### src/rtl/ttt_tick_sequencer.sv
// ttt_tick_sequencer
//   Host-side driver for the tick-tock-tokens processor wrapper. Token events (good/bad add
//   requests) are queued in a FIFO. Each time-step tick replays the queued events as add
//   instructions, then issues tally and countdown. The start/stop flags returned for those
//   two instructions come out as one-cycle pulses.
//
// Parameters
//   FIFO_DEPTH  token-event FIFO entries (power of 2, >= 2)
//   RESP_LAT    cycles from instruction presented to valid proc_result (>= 1)
//
// Ports
//   clk, rst_n            clock; synchronous active-low reset
//   tick                  time-step strobe (1-cycle pulse)
//   ev_valid/ev_ready     token event handshake; ev_data = {gb, count[6:0]}, gb=1 means bad
//   proc_instr/proc_data  instruction/operand to processor ui_in[3:0]/uio_in (registered)
//   proc_result           processor uo_out
//   token_start/stop      one-cycle flag pulses (start from tally, stop from tally or countdown)
//   busy                  sequence in progress
//   overrun               sticky: tick arrived while a tick was already pending
//   fifo_count            FIFO occupancy
//
// Optional feature, enabled by defining TTT_SEQ_STATS_EN:
//   start_total/stop_total/ev_total saturating 16-bit counters of start pulses, stop pulses
//   and accepted FIFO pushes.

module ttt_tick_sequencer #(
    parameter int unsigned FIFO_DEPTH = 8,
    parameter int unsigned RESP_LAT   = 1
) (
    input  logic                        clk,
    input  logic                        rst_n,
    input  logic                        tick,
    input  logic                        ev_valid,
    output logic                        ev_ready,
    input  logic [7:0]                  ev_data,
    output logic [3:0]                  proc_instr,
    output logic [7:0]                  proc_data,
    input  logic [7:0]                  proc_result,
    output logic                        token_start,
    output logic                        token_stop,
    output logic                        busy,
    output logic                        overrun,
    output logic [$clog2(FIFO_DEPTH):0] fifo_count
`ifdef TTT_SEQ_STATS_EN
    ,
    output logic [15:0]                 start_total,
    output logic [15:0]                 stop_total,
    output logic [15:0]                 ev_total
`endif
);

    localparam int unsigned AW = $clog2(FIFO_DEPTH);
    localparam int unsigned WW = (RESP_LAT > 1) ? $clog2(RESP_LAT) : 1;
    localparam logic [AW:0]   DepthVal = (AW + 1)'(FIFO_DEPTH);
    localparam logic [WW-1:0] WaitInit = WW'(RESP_LAT - 1);

    localparam logic [3:0] InstrIdle  = 4'b0011;
    localparam logic [3:0] InstrTally = 4'b1000;
    localparam logic [3:0] InstrCount = 4'b1001;

    typedef enum logic [2:0] {
        StIdle,
        StDrain,
        StTally,
        StTWait,
        StCount,
        StCWait
    } state_t;

    state_t        state_q;
    logic [7:0]    mem [FIFO_DEPTH];
    logic [AW-1:0] rd_ptr_q, wr_ptr_q;
    logic [AW:0]   count_q;
    logic [AW:0]   remain_q;   // snapped entries still to pop after the current one
    logic [WW-1:0] wait_q;
    logic          pend_q;
    logic          full, push, pop, consume;
    logic [7:0]    head;
    logic          unused_result;

    assign unused_result = ^proc_result[7:2];

    assign full       = (count_q == DepthVal);
    assign ev_ready   = !full;
    assign push       = ev_valid && !full;
    assign head       = mem[rd_ptr_q];
    assign fifo_count = count_q;
    assign busy       = (state_q != StIdle);
    assign consume    = (state_q == StIdle) && pend_q;
    // Pops happen on the edge that registers each add instruction.
    assign pop        = (consume && count_q != '0) || (state_q == StDrain && remain_q != '0);

    always_ff @(posedge clk) begin
        if (push) begin
            mem[wr_ptr_q] <= ev_data;
        end
    end

    always_ff @(posedge clk) begin
        if (!rst_n) begin
            rd_ptr_q <= '0;
            wr_ptr_q <= '0;
            count_q  <= '0;
        end else begin
            if (push) wr_ptr_q <= wr_ptr_q + 1'b1;
            if (pop)  rd_ptr_q <= rd_ptr_q + 1'b1;
            if (push && !pop)      count_q <= count_q + 1'b1;
            else if (pop && !push) count_q <= count_q - 1'b1;
        end
    end

    // A tick coinciding with IDLE consuming the pending tick becomes the new pending tick.
    always_ff @(posedge clk) begin
        if (!rst_n) begin
            pend_q  <= 1'b0;
            overrun <= 1'b0;
        end else if (tick) begin
            if (pend_q && !consume) overrun <= 1'b1;
            else                    pend_q  <= 1'b1;
        end else if (consume) begin
            pend_q <= 1'b0;
        end
    end

    // Outputs are registered for the state being entered.
    always_ff @(posedge clk) begin
        if (!rst_n) begin
            state_q     <= StIdle;
            proc_instr  <= InstrIdle;
            proc_data   <= '0;
            token_start <= 1'b0;
            token_stop  <= 1'b0;
            remain_q    <= '0;
            wait_q      <= '0;
        end else begin
            token_start <= 1'b0;
            token_stop  <= 1'b0;
            case (state_q)
                StIdle: begin
                    if (pend_q) begin
                        if (count_q != '0) begin
                            proc_instr <= {3'b000, head[7]};
                            proc_data  <= head;
                            remain_q   <= count_q - 1'b1;
                            state_q    <= StDrain;
                        end else begin
                            proc_instr <= InstrTally;
                            proc_data  <= '0;
                            state_q    <= StTally;
                        end
                    end
                end
                StDrain: begin
                    if (remain_q != '0) begin
                        proc_instr <= {3'b000, head[7]};
                        proc_data  <= head;
                        remain_q   <= remain_q - 1'b1;
                    end else begin
                        proc_instr <= InstrTally;
                        proc_data  <= '0;
                        state_q    <= StTally;
                    end
                end
                StTally: begin
                    proc_instr <= InstrIdle;
                    wait_q     <= WaitInit;
                    state_q    <= StTWait;
                end
                StTWait: begin
                    if (wait_q == '0) begin
                        token_start <= proc_result[1];
                        token_stop  <= proc_result[0];
                        proc_instr  <= InstrCount;
                        state_q     <= StCount;
                    end else begin
                        wait_q <= wait_q - 1'b1;
                    end
                end
                StCount: begin
                    proc_instr <= InstrIdle;
                    wait_q     <= WaitInit;
                    state_q    <= StCWait;
                end
                StCWait: begin
                    if (wait_q == '0) begin
                        token_stop <= proc_result[0];
                        state_q    <= StIdle;
                    end else begin
                        wait_q <= wait_q - 1'b1;
                    end
                end
                default: begin
                    proc_instr <= InstrIdle;
                    proc_data  <= '0;
                    state_q    <= StIdle;
                end
            endcase
        end
    end

`ifdef TTT_SEQ_STATS_EN
    always_ff @(posedge clk) begin
        if (!rst_n) begin
            start_total <= '0;
            stop_total  <= '0;
            ev_total    <= '0;
        end else begin
            if (token_start && start_total != 16'hFFFF) start_total <= start_total + 16'd1;
            if (token_stop && stop_total != 16'hFFFF)   stop_total  <= stop_total + 16'd1;
            if (push && ev_total != 16'hFFFF)           ev_total    <= ev_total + 16'd1;
        end
    end
`endif

endmodule
### config.mk
export PLATFORM = ihp-sg13g2
export DESIGN_NAME = ttt_tick_sequencer
export DESIGN_NICKNAME = d
export VERILOG_FILES = /design/src/rtl/ttt_tick_sequencer.sv
export SDC_FILE = /design/constraint.sdc
export NUM_CORES = 1
export LEC_CHECK = 0
export ABC_AREA = 1
export BUFFER_PORTS_ARGS = -buffer_cell sg13g2_buf_2
export CAP_MARGIN = 20
export CELL_PAD_IN_SITES_DETAIL_PLACEMENT = 0
export CELL_PAD_IN_SITES_GLOBAL_PLACEMENT = 1
export CORE_MARGIN = 25
export CORE_UTILIZATION = 30
export CTS_CLUSTER_DIAMETER = 200
export DETAILED_ROUTE_END_ITERATION = 12
export PLACE_DENSITY_LB_ADDON = 0.1
export RECOVER_POWER = 100
export SLEW_MARGIN = 0
export SYNTH_ARGS = -nofsm -noshare
export SYNTH_HDL_FRONTEND = slang
export SYNTH_SLANG_ARGS = --single-unit
### constraint.sdc
create_clock -name clk -period 1.47 [get_ports clk]
set_clock_uncertainty 0.1 [all_clocks]
set_input_delay 0.294 -clock clk [delete_from_list [all_inputs] [get_ports clk]]
set_output_delay 0.294 -clock clk [all_outputs]
set_load 0.02 [all_outputs]
### ihp-sg13g2_excerpts/config.mk
# From ihp-sg13g2/config.mk (excerpt)
# A value set with ?= is a default, which the design's own settings replace.
export DONT_USE_CELLS += \
sg13g2_lgcp_1 \
sg13g2_sighold \
sg13g2_slgcp_1 \
sg13g2_dfrbp_2
export IO_PLACER_V ?= Metal2
export IO_PLACER_H ?= Metal3
export MIN_ROUTING_LAYER    ?= Metal2
export MAX_ROUTING_LAYER    ?= Metal5
### ihp-sg13g2_excerpts/tech.lef
# From ihp-sg13g2/lef/sg13g2_tech.lef (excerpt)
LAYER Metal2
  TYPE ROUTING ;
  DIRECTION VERTICAL ;
  PITCH 0.48 ;
  WIDTH 0.20 ;
END Metal2
LAYER Metal3
  TYPE ROUTING ;
  DIRECTION HORIZONTAL ;
  PITCH 0.42 ;
  WIDTH 0.20 ;
END Metal3
LAYER Metal4
  TYPE ROUTING ;
  DIRECTION VERTICAL ;
  PITCH 0.48 ;
  WIDTH 0.20 ;
END Metal4
LAYER Metal5
  TYPE ROUTING ;
  DIRECTION HORIZONTAL ;
  PITCH 0.42 ;
  WIDTH 0.20 ;
END Metal5
# From ihp-sg13g2/lef/sg13g2_stdcell.lef (excerpt)
SITE CoreSite
  CLASS CORE ;
  SIZE 0.48 BY 3.78 ;
END CoreSite
### ihp-sg13g2_excerpts/setRC.tcl
# From ihp-sg13g2/setRC.tcl (excerpt)
# Resistance in kohm and capacitance in pF, per um of wire. Final timing uses extracted values instead.
set_layer_rc -layer Metal2 -resistance 2.53519E-03 -capacitance 1.69121E-04
set_layer_rc -layer Metal3 -resistance 1.54329E-03 -capacitance 1.82832E-04
set_layer_rc -layer Metal4 -resistance 6.31424E-04 -capacitance 1.66454E-04
set_layer_rc -layer Metal5 -resistance 6.84051E-04 -capacitance 8.57431E-05
set_wire_rc -signal -resistance 2.07259E-03 -capacitance 1.73072E-04
set_wire_rc -clock -resistance 2.48603E-03 -capacitance 1.44812E-04
### ihp-sg13g2_excerpts/cells.lib
/* An excerpt, not the whole library; the values are those that the flow read. Cells: for some kinds
   of gate, the type with the most instances after synthesis of run 1. It also covers part of the
   worst setup path after synthesis of run 1. Delay tables are given for some arcs of that path, cut
   to the rows and columns near its slews and loads. Of an arc's conditions, only those that set its
   delay on the path are kept. Everything else is left out. */
/* ihp-sg13g2/lib/sg13g2_stdcell_typ_1p20V_25C.lib */
library (sg13g2_stdcell_typ_1p20V_25C) {
  delay_model : table_lookup;
  capacitive_load_unit (1,pf);
  leakage_power_unit : "1pW";
  time_unit : "1ns";
  voltage_unit : "1V";
  input_threshold_pct_fall : 50;
  input_threshold_pct_rise : 50;
  nom_temperature : 25;
  nom_voltage : 1.2;
  output_threshold_pct_fall : 50;
  output_threshold_pct_rise : 50;
  slew_lower_threshold_pct_fall : 20;
  slew_lower_threshold_pct_rise : 20;
  slew_upper_threshold_pct_fall : 80;
  slew_upper_threshold_pct_rise : 80;
  operating_conditions (sg13g2_stdcell_typ_1p20V_25C) {
    process : 1;
    temperature : 25;
    voltage : 1.2;
  }
  lu_table_template (TIMING_DELAY_7x7ds1) {
    variable_1 : input_net_transition;
    variable_2 : total_output_net_capacitance;
  }
  cell (sg13g2_a21oi_2) {
    area : 14.5152;
    pin (Y) {
      direction : "output";
      function : "!((A1*A2)+B1)";
      timing () {
        related_pin : "A1";
        timing_sense : negative_unate;
        timing_type : combinational;
        cell_rise (TIMING_DELAY_7x7ds1) {
          index_1 ("0.0186, 0.0966");
          index_2 ("0.001, 0.0468");
          values ( \
            "0.0426892, 0.17852", \
            "0.0672979, 0.210893" \
          );
        }
      }
    }
    pin (A1) {
      direction : "input";
      capacitance : 0.00581304;
    }
    pin (A2) {
      direction : "input";
      capacitance : 0.00608028;
    }
    pin (B1) {
      direction : "input";
      capacitance : 0.00564011;
    }
  }
  cell (sg13g2_buf_8) {
    area : 23.5872;
    pin (X) {
      direction : "output";
      function : "A";
      timing () {
        related_pin : "A";
        timing_sense : positive_unate;
        timing_type : combinational;
        cell_rise (TIMING_DELAY_7x7ds1) {
          index_1 ("0.174, 0.3294");
          index_2 ("0.001, 0.1872, 0.312");
          values ( \
            "0.118276, 0.194256, 0.23788", \
            "0.153844, 0.234287, 0.277558" \
          );
        }
      }
    }
    pin (A) {
      direction : "input";
      capacitance : 0.00856578;
    }
  }
  cell (sg13g2_dfrbpq_1) {
    area : 48.9888;
    cell_leakage_power : 510.516;
    pin (Q) {
      direction : "output";
      function : "IQ";
      timing () {
        related_pin : "CLK";
        timing_sense : non_unate;
        timing_type : rising_edge;
        cell_rise (TIMING_DELAY_7x7ds1) {
          index_1 ("0.0186, 0.0966, 0.174");
          index_2 ("0.0234, 0.039, 0.0648, 0.108");
          values ( \
            "0.221556, 0.264872, 0.336742, 0.456284", \
            "0.259702, 0.303134, 0.374646, 0.494267", \
            "0.28525, 0.328671, 0.400172, 0.519756" \
          );
        }
      }
    }
    pin (CLK) {
      direction : "input";
      capacitance : 0.00276968;
    }
    pin (D) {
      direction : "input";
      capacitance : 0.00141962;
    }
    pin (RESET_B) {
      direction : "input";
      capacitance : 0.00508666;
    }
    ff (IQ,IQN) {
      clear : "RESET_B'";
      clocked_on : "CLK";
      next_state : "D";
    }
  }
  cell (sg13g2_inv_4) {
    area : 10.8864;
    pin (Y) {
      direction : "output";
      function : "!(A)";
      timing () {
        related_pin : "A";
        timing_sense : negative_unate;
        timing_type : combinational;
        cell_fall (TIMING_DELAY_7x7ds1) {
          index_1 ("0.0966, 0.174");
          index_2 ("0.001, 0.0936, 0.156");
          values ( \
            "0.0319803, 0.117677, 0.155566", \
            "0.0399339, 0.151627, 0.196367" \
          );
        }
      }
    }
    pin (A) {
      direction : "input";
      capacitance : 0.0112211;
    }
  }
  cell (sg13g2_nand2_1) {
    area : 7.2576;
    cell_leakage_power : 81.2456;
    pin (Y) {
      direction : "output";
      function : "!(A*B)";
    }
    pin (A) {
      direction : "input";
      capacitance : 0.00288593;
    }
    pin (B) {
      direction : "input";
      capacitance : 0.00297812;
    }
  }
  cell (sg13g2_nand2_2) {
    area : 10.8864;
    pin (Y) {
      direction : "output";
      function : "!(A*B)";
      timing () {
        related_pin : "A";
        timing_sense : negative_unate;
        timing_type : combinational;
        cell_fall (TIMING_DELAY_7x7ds1) {
          index_1 ("0.0186, 0.0966");
          index_2 ("0.001, 0.0468");
          values ( \
            "0.027759, 0.128487", \
            "0.0486642, 0.169885" \
          );
        }
      }
    }
    pin (A) {
      direction : "input";
      capacitance : 0.00559162;
    }
    pin (B) {
      direction : "input";
      capacitance : 0.00571313;
    }
  }
  cell (sg13g2_nor3_2) {
    area : 16.3296;
    pin (Y) {
      direction : "output";
      function : "!(A+B+C)";
      timing () {
        related_pin : "A";
        timing_sense : negative_unate;
        timing_type : combinational;
        cell_fall (TIMING_DELAY_7x7ds1) {
          index_1 ("0.0966, 0.174, 0.3294");
          index_2 ("0.001, 0.0468, 0.078");
          values ( \
            "0.0566135, 0.128272, 0.165481", \
            "0.0743555, 0.164919, 0.207855", \
            "0.0987933, 0.220839, 0.274707" \
          );
        }
      }
    }
    pin (A) {
      direction : "input";
      capacitance : 0.00575969;
    }
    pin (B) {
      direction : "input";
      capacitance : 0.0057518;
    }
    pin (C) {
      direction : "input";
      capacitance : 0.00557185;
    }
  }
  cell (sg13g2_o21ai_1) {
    area : 9.072;
    cell_leakage_power : 126.64;
    pin (Y) {
      direction : "output";
      function : "!((A1+A2)*B1)";
      timing () {
        related_pin : "B1";
        timing_sense : negative_unate;
        timing_type : combinational;
        when : "(!A1 * A2)";
        cell_rise (TIMING_DELAY_7x7ds1) {
          index_1 ("0.0186, 0.0966, 0.174");
          index_2 ("0.001, 0.0234");
          values ( \
            "0.0262113, 0.103863", \
            "0.049992, 0.147256", \
            "0.0625123, 0.18345" \
          );
        }
      }
    }
    pin (A1) {
      direction : "input";
      capacitance : 0.00337155;
    }
    pin (A2) {
      direction : "input";
      capacitance : 0.0033406;
    }
    pin (B1) {
      direction : "input";
      capacitance : 0.00320963;
    }
  }
}
* After elaboration in Yosys (flattened, before gate mapping) *
Memories as Yosys holds them, arrays and structs flattened. A register that Yosys moved wholly into a read port is not among the register bits.
Cells that the tools add are included.

cells by class
  $add $sub $neg = 6
  equality and inequality tests = 13
  bitwise logic cells = 5
  muxes and demuxes = 30
  reduce and logical (&&, ||, !) cells = 31

operators by type and width
  operator                                                               number
  4-bit 2-to-1 mux                                                       9
  8-bit 2-to-1 mux                                                       3
  8-bit case mux with 3 select lines                                     1
  3-bit 2-to-1 mux                                                       6
  3-bit case mux with 6 select lines                                     1
  4-bit case mux with 4 select lines                                     1
  2-bit != test, second input constant                                   5
  4-bit case mux with 2 select lines                                     1
  4-bit AND reduction                                                    2
  2-bit nonzero test                                                     4
  4-bit nonzero test                                                     2
  4-bit by 1-bit subtractor with 4-bit output, second input constant     2
  1-bit logical AND                                                      7
  3-bit by 1-bit adder with 3-bit output, second input constant          2
  3-bit by 2-bit equality test with 1-bit output, second input constant  2
  3-bit equality test, second input constant                             2
  1-bit 2-to-1 mux                                                       6
  2-bit AND reduction                                                    3
  3-bit OR reduction                                                     2
  1-bit NOT                                                              5
  4-bit by 1-bit adder with 4-bit output, second input constant          1
  4-bit equality test, second input constant                             1
  1-bit logical NOT                                                      4
  2-bit by 1-bit != test with 1-bit output, second input constant        2
  10 further kinds                                                       11

word-level totals
  register bits = 34
  input port bits = 20
  memories = 1
  output and inout bits = 21
  RAM bits = 64
  word-level logic and storage cells = 98

memories
  name  words  bits a word  rd ports  clocked after memory_dff  wr ports  line  RTL
  mem   8      8            1         1                         1         71    logic [7:0] mem [FIFO_DEPTH];

* Longest topological paths before layout *
Gate-level depths: netlist of run 1.

  depth in word-level cells = 7
  mapped depth = 10
  mapped depth without buffers = 9

* Least setup slack after synthesis of run 1 *
Ideal clock, no wire load.

  kind = reg-to-reg
  from = register count_q[0], in the netlist fifo_count[0]
  to = memory mem[2][6]
  stages on the path, launching flop included = 8
  setup slack = 0.243 ns
  arrival time = 1.000 ns
  clock period less this slack = 1.227 ns
  cells stage by stage = dfrbpq_1 > nor3_2 > a21oi_2 > inv_4 > nor4_2 > buf_8 > nand2_2 > o21ai_1

on the way
  longest elaborated chain between the ends = 5

ends and longest elaborated chain
  item                                    line  RTL
  start, declared                         73    logic [AW:0] count_q;
  start signal, assigned                  107   if (push && !pop) count_q <= count_q + 1'b1;
  start signal, assigned                  108   else if (pop && !push) count_q <= count_q - 1'b1;
  4-bit equality test                     83    assign full = (count_q == DepthVal);
  1-bit logical NOT                       85    assign push = ev_valid && !full;
  1-bit logical AND                       85
  1-bit 2-to-1 mux                        94    if (push) begin
  1-bit 2-to-1 mux (not written as such)  95    mem[wr_ptr_q] <= ev_data;
  end, declared                           71

Every way passes these cells.

* Final worst setup path of run 1 *
  from = register count_q[0], in the netlist fifo_count[0]
  to = output ev_ready

on the way
  longest elaborated chain between the ends = 2

ends and longest elaborated chain
  item                 line  RTL
  4-bit equality test  83
  1-bit logical NOT    84    assign ev_ready = !full;
  end, declared        34    output logic ev_ready,

Every way passes these cells.

* Use of the excerpt's cells after synthesis of run 1 *
instances and area
  cell type         number  area of all instances (µm²)
  nand2_1           122     885.4
  dfrbpq_1          99      4849.9
  o21ai_1           94      852.8
  nand2_2           13      141.5
  buf_8             4       94.3
  nor3_2            3       49.0
  a21oi_2           1       14.5
  inv_4             1       10.9
  other types (21)  241     1972.1
  all cells         578     8870.5

* Slew, load and delay along the worst setup path after synthesis of run 1 *
Ideal clock, no wire load.

start of the path
  kind = reg-to-reg
  launch clock arrival = 0.0000 ns

arc by arc
  cell type  arc       transitions   input transition (ns)  fanout  load (pF)  cell delay (ns)
  dfrbpq_1   CLK -> Q  rise -> rise  0.0000                 7       0.0401     0.2588
  nor3_2     A -> Y    rise -> fall  0.1700                 2       0.0087     0.0885
  a21oi_2    A1 -> Y   fall -> rise  0.0572                 6       0.0288     0.1397
  inv_4      A -> Y    rise -> fall  0.1496                 5       0.0223     0.0613
  nor4_2     D -> Y    fall -> rise  0.0441                 7       0.0263     0.2237
  buf_8      A -> X    rise -> rise  0.2783                 10      0.0396     0.1585
  nand2_2    A -> Y    rise -> fall  0.0442                 1       0.0031     0.0396
  o21ai_1    B1 -> Y   fall -> rise  0.0272                 1       0.0014     0.0303

end of the path
  arrival time = 1.0004 ns
  required time = 1.2436 ns
  setup slack = 0.2432 ns

==> results of run 1 <==
-- state kept, by name (all words and copies together) (netlist names), named ones only --
name,count
wr_ptr_q,3
state_q,3
overrun,1
token_stop,1
fifo_count,4
proc_data,8
remain_q,4
token_start,1
rd_ptr_q,3
pend_q,1
mem,64
proc_instr,3
-- logic make-up (layout without fill, tap and decap cells) --
| family | count (synthesis) | after routing |
|---|---|---|
| simple gates | 236 | 236 |
| buf+inv | 89 | 176 |
| other cells | 2 | 100 |
| flops | 99 | 99 |
| compound gates | 148 | 148 |
| xor+xnor | 4 | 4 |
-- per-layer routing --
| metal | wire length [um] | track usage [%] | vias to the layer above |
|---|---|---|---|
| Metal5 | 0 | 0 | - |
| Metal4 | 160 | 0 | 0 |
| Metal3 | 7480 | 7.70 | 32 |
| Metal2 | 9620 | 12.5 | 1742 |
| Metal1 | - | - | 2214 |
-- power breakdown --
| group | internal [W] | switching [W] |
|---|---|---|
| Clock | 0.00166 | 0.000839 |
| Sequential | 0.00457 | 0.000261 |
| Combinational | 0.000688 | 0.00117 |
-- final timing paths --
kind	start	to	slack, ps	cells past startpoint
worst max register to register	fifo_count[0]	mem[7][5]	130	8
worst min register to register	mem[4][4]	mem[4][4]	190	2
worst min-delay path	proc_result[0]	token_stop	50	3
worst max-delay path	fifo_count[0]	ev_ready	130	3
-- what timing repair did --
item                       CTS  global route
setup buffers                0             2
setup endpoints to repair    0            11
resized for setup            0             1
-- synthesized netlist by cell type (all sizes together) --
cell type,count
tiehi,1
a22oi,3
and3,1
nand2,135
nor2,40
nor2b,7
dfrbpq,99
nor3,10
nor4,1
a21oi,50
nand3,22
xor2,1
xnor2,3
buf,29
inv,60
nand4,2
nand2b,18
o21ai,94
tielo,1
a221oi,1
-- metrics by stage --
stage                     worst slack, ps  std cells  total power (W)  cell area (um^2)  utilization [%]
after detailed placement             47.0        731          0.00680             10000             34.3
after global routing                 13.4        763          0.00972             10800             37.0
after CTS                            72.9        761          0.00934             10800             37.1
final                                 131        763          0.00919             10800             37.0
after floorplan                       243        676          0.00617              9580                -
after global placement               99.5        731          0.00677             10000             34.3
-- critical path, cell delays in order, from the launching register on --
cell      delay [ps]
dfrbpq_1         230
nor3_1           180
nand2_1          110
buf_2            120
-- layout make-up --
class / instances / area, um^2
Fill cell: 1954 / 18400
Sequential cell: 99 / 4850
Multi-Input combinational cell: 388 / 3310
Clock buffer: 17 / 749
Timing Repair Buffer: 86 / 726
Tie cell: 100 / 726
Inverter: 60 / 336
Clock inverter: 13 / 70.8
==> impl_metrics.py, run 1 <==
metrics = {
    "layout": {
        "syn2layout_area_growth_pct": 21.4,
        "num-nets-final": 772,
        "final_common_cell": "nand2_1",
        "insertedDiodeCount": 0,
        "drive_above_1_share_pct": 8.91,
        "final_cell_mix": "nand2_1, dfrbpq_1, tiehi, o21ai_1, inv_1",
    },
    "timing": {
        "worst_hold_slack_ps": 48.8,
        "setup_viol": 0,
        "tightest_slew_ps": 257,
        "fin_crit_sh_pct": 91.1,
        "drv_fanout": 1,
        "rsz0062_at_grt": "no",
        "fmax_mhz": 747,
        "period_minus_slack_ps": 1340,
        "setup_tns_ps": 0,
        "hold_viol": 0,
        "slew_viol_final": 0,
        "relSlewSlack_pct": 89.8,
    },
    "route": {
        "totalWireLength_mm": 17.3,
        "antenna_left": 0,
        "detail_route.wl_per_cell_um": 22.6,
        "vias": 3988,
        "drt-pass1-iter-count": 4,
        "viasPerCell": 5.23,
        "drc_errors": 0,
        "dr.first_iter.drc_count": 146,
    },
    "clock_tree": {
        "cts_tree": "done",
        "clk_latency_ps": 300,
        "cts_sinks": 99,
        "cts-root-buf": "buf_8",
        "cts.path.max_buffers": 2,
        "h-tree-depth": 4,
        "cts_made_buffers": 17,
        "path_clk_slew_ps": 30,
        "hold_buffers": 0,
    },
    "yosys": {
        "synth-compound-area-share_pct": 15.3,
        "synth_top_area_cell": "dfrbpq_1",
        "syn_inst": 578,
        "avgSynthCellArea_um2": 15.3,
        "yosysTopAreaCellShare_pct": 54.7,
        "syn-cell-area_um2": 8870,
        "synth_comb_area_leader": "simple AND/OR/NAND/NOR gates",
        "synthSimpleGateAreaFrac_pct": 21.7,
        "yosysWarningCount": 1,
        "synth_xor_area_share_pct": 0.655,
        "synth.area.top_cells": "dfrbpq_1, nand2_1, o21ai_1",
        "synth_mux_area_share_pct": 0,
        "ys_ff_latch": 99,
        "ys_seq_area_share_pct": 54.7,
        "synth.distinct_cells": 29,
    },
    "critical_path": {
        "end_kind": "output pin",
        "worstSetupPathType": "flop to output pin",
        "crit_fanout": 7,
        "required_ps": 1080,
        "critPathLaunchType": "flop",
        "cp.arrival_ps": 940,
    },
    "placement": {
        "place.gp.congestion": 0.532,
        "io_buffers": 33,
        "hpwl_mm": 13.6,
    },
    "floorplanning": {
        "fp-row-count": 45,
        "initial_core_util_pct": 30.4,
        "die_x_um": 222,
        "coreArea_um2": 29100,
        "die_height_um": 222,
        "dieArea_um2": 49300,
        "io-pin-count": 41,
        "tapCellCount": 0,
    },
    "power_and_ir_drop": {
        "leakage_nw": 1180,
        "ir_drop_mv": 4.16,
        "p_per_area_nw_per_um2": 853,
    },
    "run": {
        "drv_cap": 0,
    },
    "global_route": {
        "grt_start_max_net_pins": 17,
        "antenna_found_initial": 0,
        "grt_pass1_vias": 4138,
        "grt.total_usage_pct": 4.93,
        "overflow": 0,
        "grt_first_pass_wirelength_mm": 27.0,
    },
    "run_status": {
        "status": "finished with violations",
        "violations": "fanout limit",
    },
    "worst_hold_path": {
        "hold_class": "input port to flop",
    },
}
(Power assumes the default switching activity.)
==> inputs of run 2 (changes only) <==
--- a/config.mk
+++ b/config.mk
@@ -12,6 +12,7 @@
 export CELL_PAD_IN_SITES_GLOBAL_PLACEMENT = 1
 export CORE_MARGIN = 25
 export CORE_UTILIZATION = 30
+export CTS_BUF_LIST = sg13g2_buf_8
 export CTS_CLUSTER_DIAMETER = 200
 export DETAILED_ROUTE_END_ITERATION = 12
 export PLACE_DENSITY_LB_ADDON = 0.1
==> run 2 against run 1 <==
Highest routed layer unchanged. Power is 10% lower. Routed wire length shrank 0.14%. Final cell count unchanged. Flip-flop and latch count unchanged. Count of clock-buffer cells in the layout did not move. Maximum frequency fell by 0.16%. First-iteration DRC count rose by 2.7%. Utilization decreased by 1.2 points. Critical endpoint is now mem[2][2]. Clock power fell by 37%. Combinational power about the same. The flow still finishes with violations (fanout limit). Sequential share of layout area grew 1.5 points.
==> impl_metrics.py, run 2 (same netlist as run 1, synthesis figures left out) <==
metrics = {
    "global_route": {
        "grt_pass1_vias": 4144,
        "antenna_found_initial": 0,
        "grt.total_usage_pct": 4.88,
        "overflow": 0,
        "grt_first_pass_wirelength_mm": 26.9,
        "grt_start_max_net_pins": 17,
    },
    "timing": {
        "drv_fanout": 1,
        "slew_viol_final": 0,
        "setup_viol": 0,
        "tightest_slew_ps": 256,
        "setup_tns_ps": 0,
        "hold_viol": 0,
        "rsz0062_at_grt": "no",
        "period_minus_slack_ps": 1340,
        "relSlewSlack_pct": 89.8,
        "fmax_mhz": 746,
        "fin_crit_sh_pct": 91.2,
    },
    "layout": {
        "final_area_um2": 10400,
        "num-nets-final": 772,
        "final_core_utilization_pct": 35.7,
        "drive_above_1_share_pct": 8.65,
        "largest_reg_flops": 64,
        "largest-register": "mem",
        "final_common_cell": "nand2_1",
        "insertedDiodeCount": 0,
        "final_cells": 763,
        "final_cell_mix": "nand2_1, dfrbpq_1, tiehi, o21ai_1, inv_1",
        "syn2layout_area_growth_pct": 17.5,
        "reg_top3": "mem x64, proc_data x8",
    },
    "clock_tree": {
        "h-tree-depth": 4,
        "cts_made_buffers": 17,
        "clk_latency_ps": 240,
        "cts.path.max_buffers": 2,
        "cts_tree": "done",
        "cts-root-buf": "buf_8",
        "hold_buffers": 0,
        "cts_sinks": 99,
        "path_clk_slew_ps": 30,
    },
    "critical_path": {
        "r2r_end": "mem[2][2]",
        "critPathLaunchType": "flop",
        "r2r_cells": 9,
        "crit_fanout": 8,
        "r2r_start": "fifo_count[0]",
        "cp.arrival_ps": 1350,
        "worstSetupPathType": "flop to flop",
        "required_ps": 1480,
        "end_kind": "flop",
        "r2r_slack_ps": 130,
    },
    "floorplanning": {
        "initial_core_util_pct": 30.4,
        "dieArea_um2": 49300,
        "tapCellCount": 0,
        "die_x_um": 222,
        "io-pin-count": 41,
        "coreArea_um2": 29100,
        "die_height_um": 222,
        "fp-row-count": 45,
    },
    "power_and_ir_drop": {
        "p_per_area_nw_per_um2": 793,
        "power_w": 0.00827,
        "ir_drop_mv": 5.37,
        "leakage_nw": 1190,
    },
    "run_status": {
        "status": "finished with violations",
        "violations": "fanout limit",
    },
    "route": {
        "route.metal4.wl_um": 82,
        "antenna_left": 0,
        "viasPerCell": 5.22,
        "drc_errors": 0,
        "detail_route.wl_per_cell_um": 22.6,
        "drt-pass1-iter-count": 4,
        "vias": 3985,
        "metal2_length_mm": 9.64,
        "wl_metal3_mm": 7.51,
        "totalWireLength_mm": 17.2,
        "dr.first_iter.drc_count": 150,
    },
    "worst_hold_path": {
        "hold_depth": 3,
        "hold_class": "input port to flop",
        "hold_start": "proc_result[0]",
        "hold-path-endpoint": "token_stop",
    },
    "placement": {
        "place.gp.congestion": 0.532,
        "hpwl_mm": 13.6,
        "io_buffers": 33,
        "placed_cell_area_um2": 10000,
        "place_inst": 731,
    },
    "run": {
        "drv_cap": 0,
    },
}
[run 2: cell count changes in the layout (fill, tap and decap cells not counted)]
cell | before | now
buf_8 | 3 | 19
buf_1 | 55 | 58
buf_2 | 26 | 23
inv_1 | 70 | 69
buf_16 | 16 | 0
inv_2 | 2 | 3
[run 2: what timing repair did]
| action | 4_1_cts | 5_1_grt |
|---|---|---|
| setup buffers | 0 | 2 |
| resized for setup | 0 | 1 |
| setup endpoints to repair | 0 | 11 |
[run 2: how the worst max path moves through the flow]
stage / start / end / slack [ps]
finish: fifo_count[0] / mem[2][2] / 130
CTS: fifo_count[0] / mem[7][5] / 80
global route: fifo_count[0] / mem[3][5] / 7
detailed placement: ev_valid / mem[7][5] / 50
floorplan: fifo_count[0] / mem[2][6] / 240
global placement: ev_valid / mem[7][2] / 100
[run 2: final cells by class]
class                   instances  area, um^2
fillers                      1977       18700
flip-flops and latches         99        4850
multi-input cells             388        3310
tie cells                     100         726
repair buffers                 86         720
clock buffers                  17         401
inverters                      60         337
clock inverters                13        70.8
[run 2: worst max-delay path, stage by stage (launching register included)]
cell and delay [ps]:
dfrbpq_1 240, nor3_1 90, a21oi_2 80, buf_8 100, inv_4 40, nor4_1 150
buf_4 180, buf_4 130, nand2_1 60, o21ai_1 40
[run 2: metal layers]
metal   track usage, %  up-vias  part of all wire [%]
Metal1               -     2212                     -
Metal2            12.3     1753                    56
Metal3            7.68       20                    44
Metal4               0        0                  0.48
Metal5               0        -                     0
[run 2: power by group]
group          switching, W  internal (W)  total (W)
clock              0.000700      0.000870    0.00157
combinational       0.00118      0.000684    0.00186
sequential         0.000262       0.00457    0.00483
[run 2: through the flow]
step           worst slack [ps]  hold WS [ps]
3_5_place_dp               47.0           181
6_report                    129           120
2_1_floorplan               243           166
5_1_grt                    6.59          90.3
4_1_cts                    77.3          97.5
3_3_place_gp               99.5           177
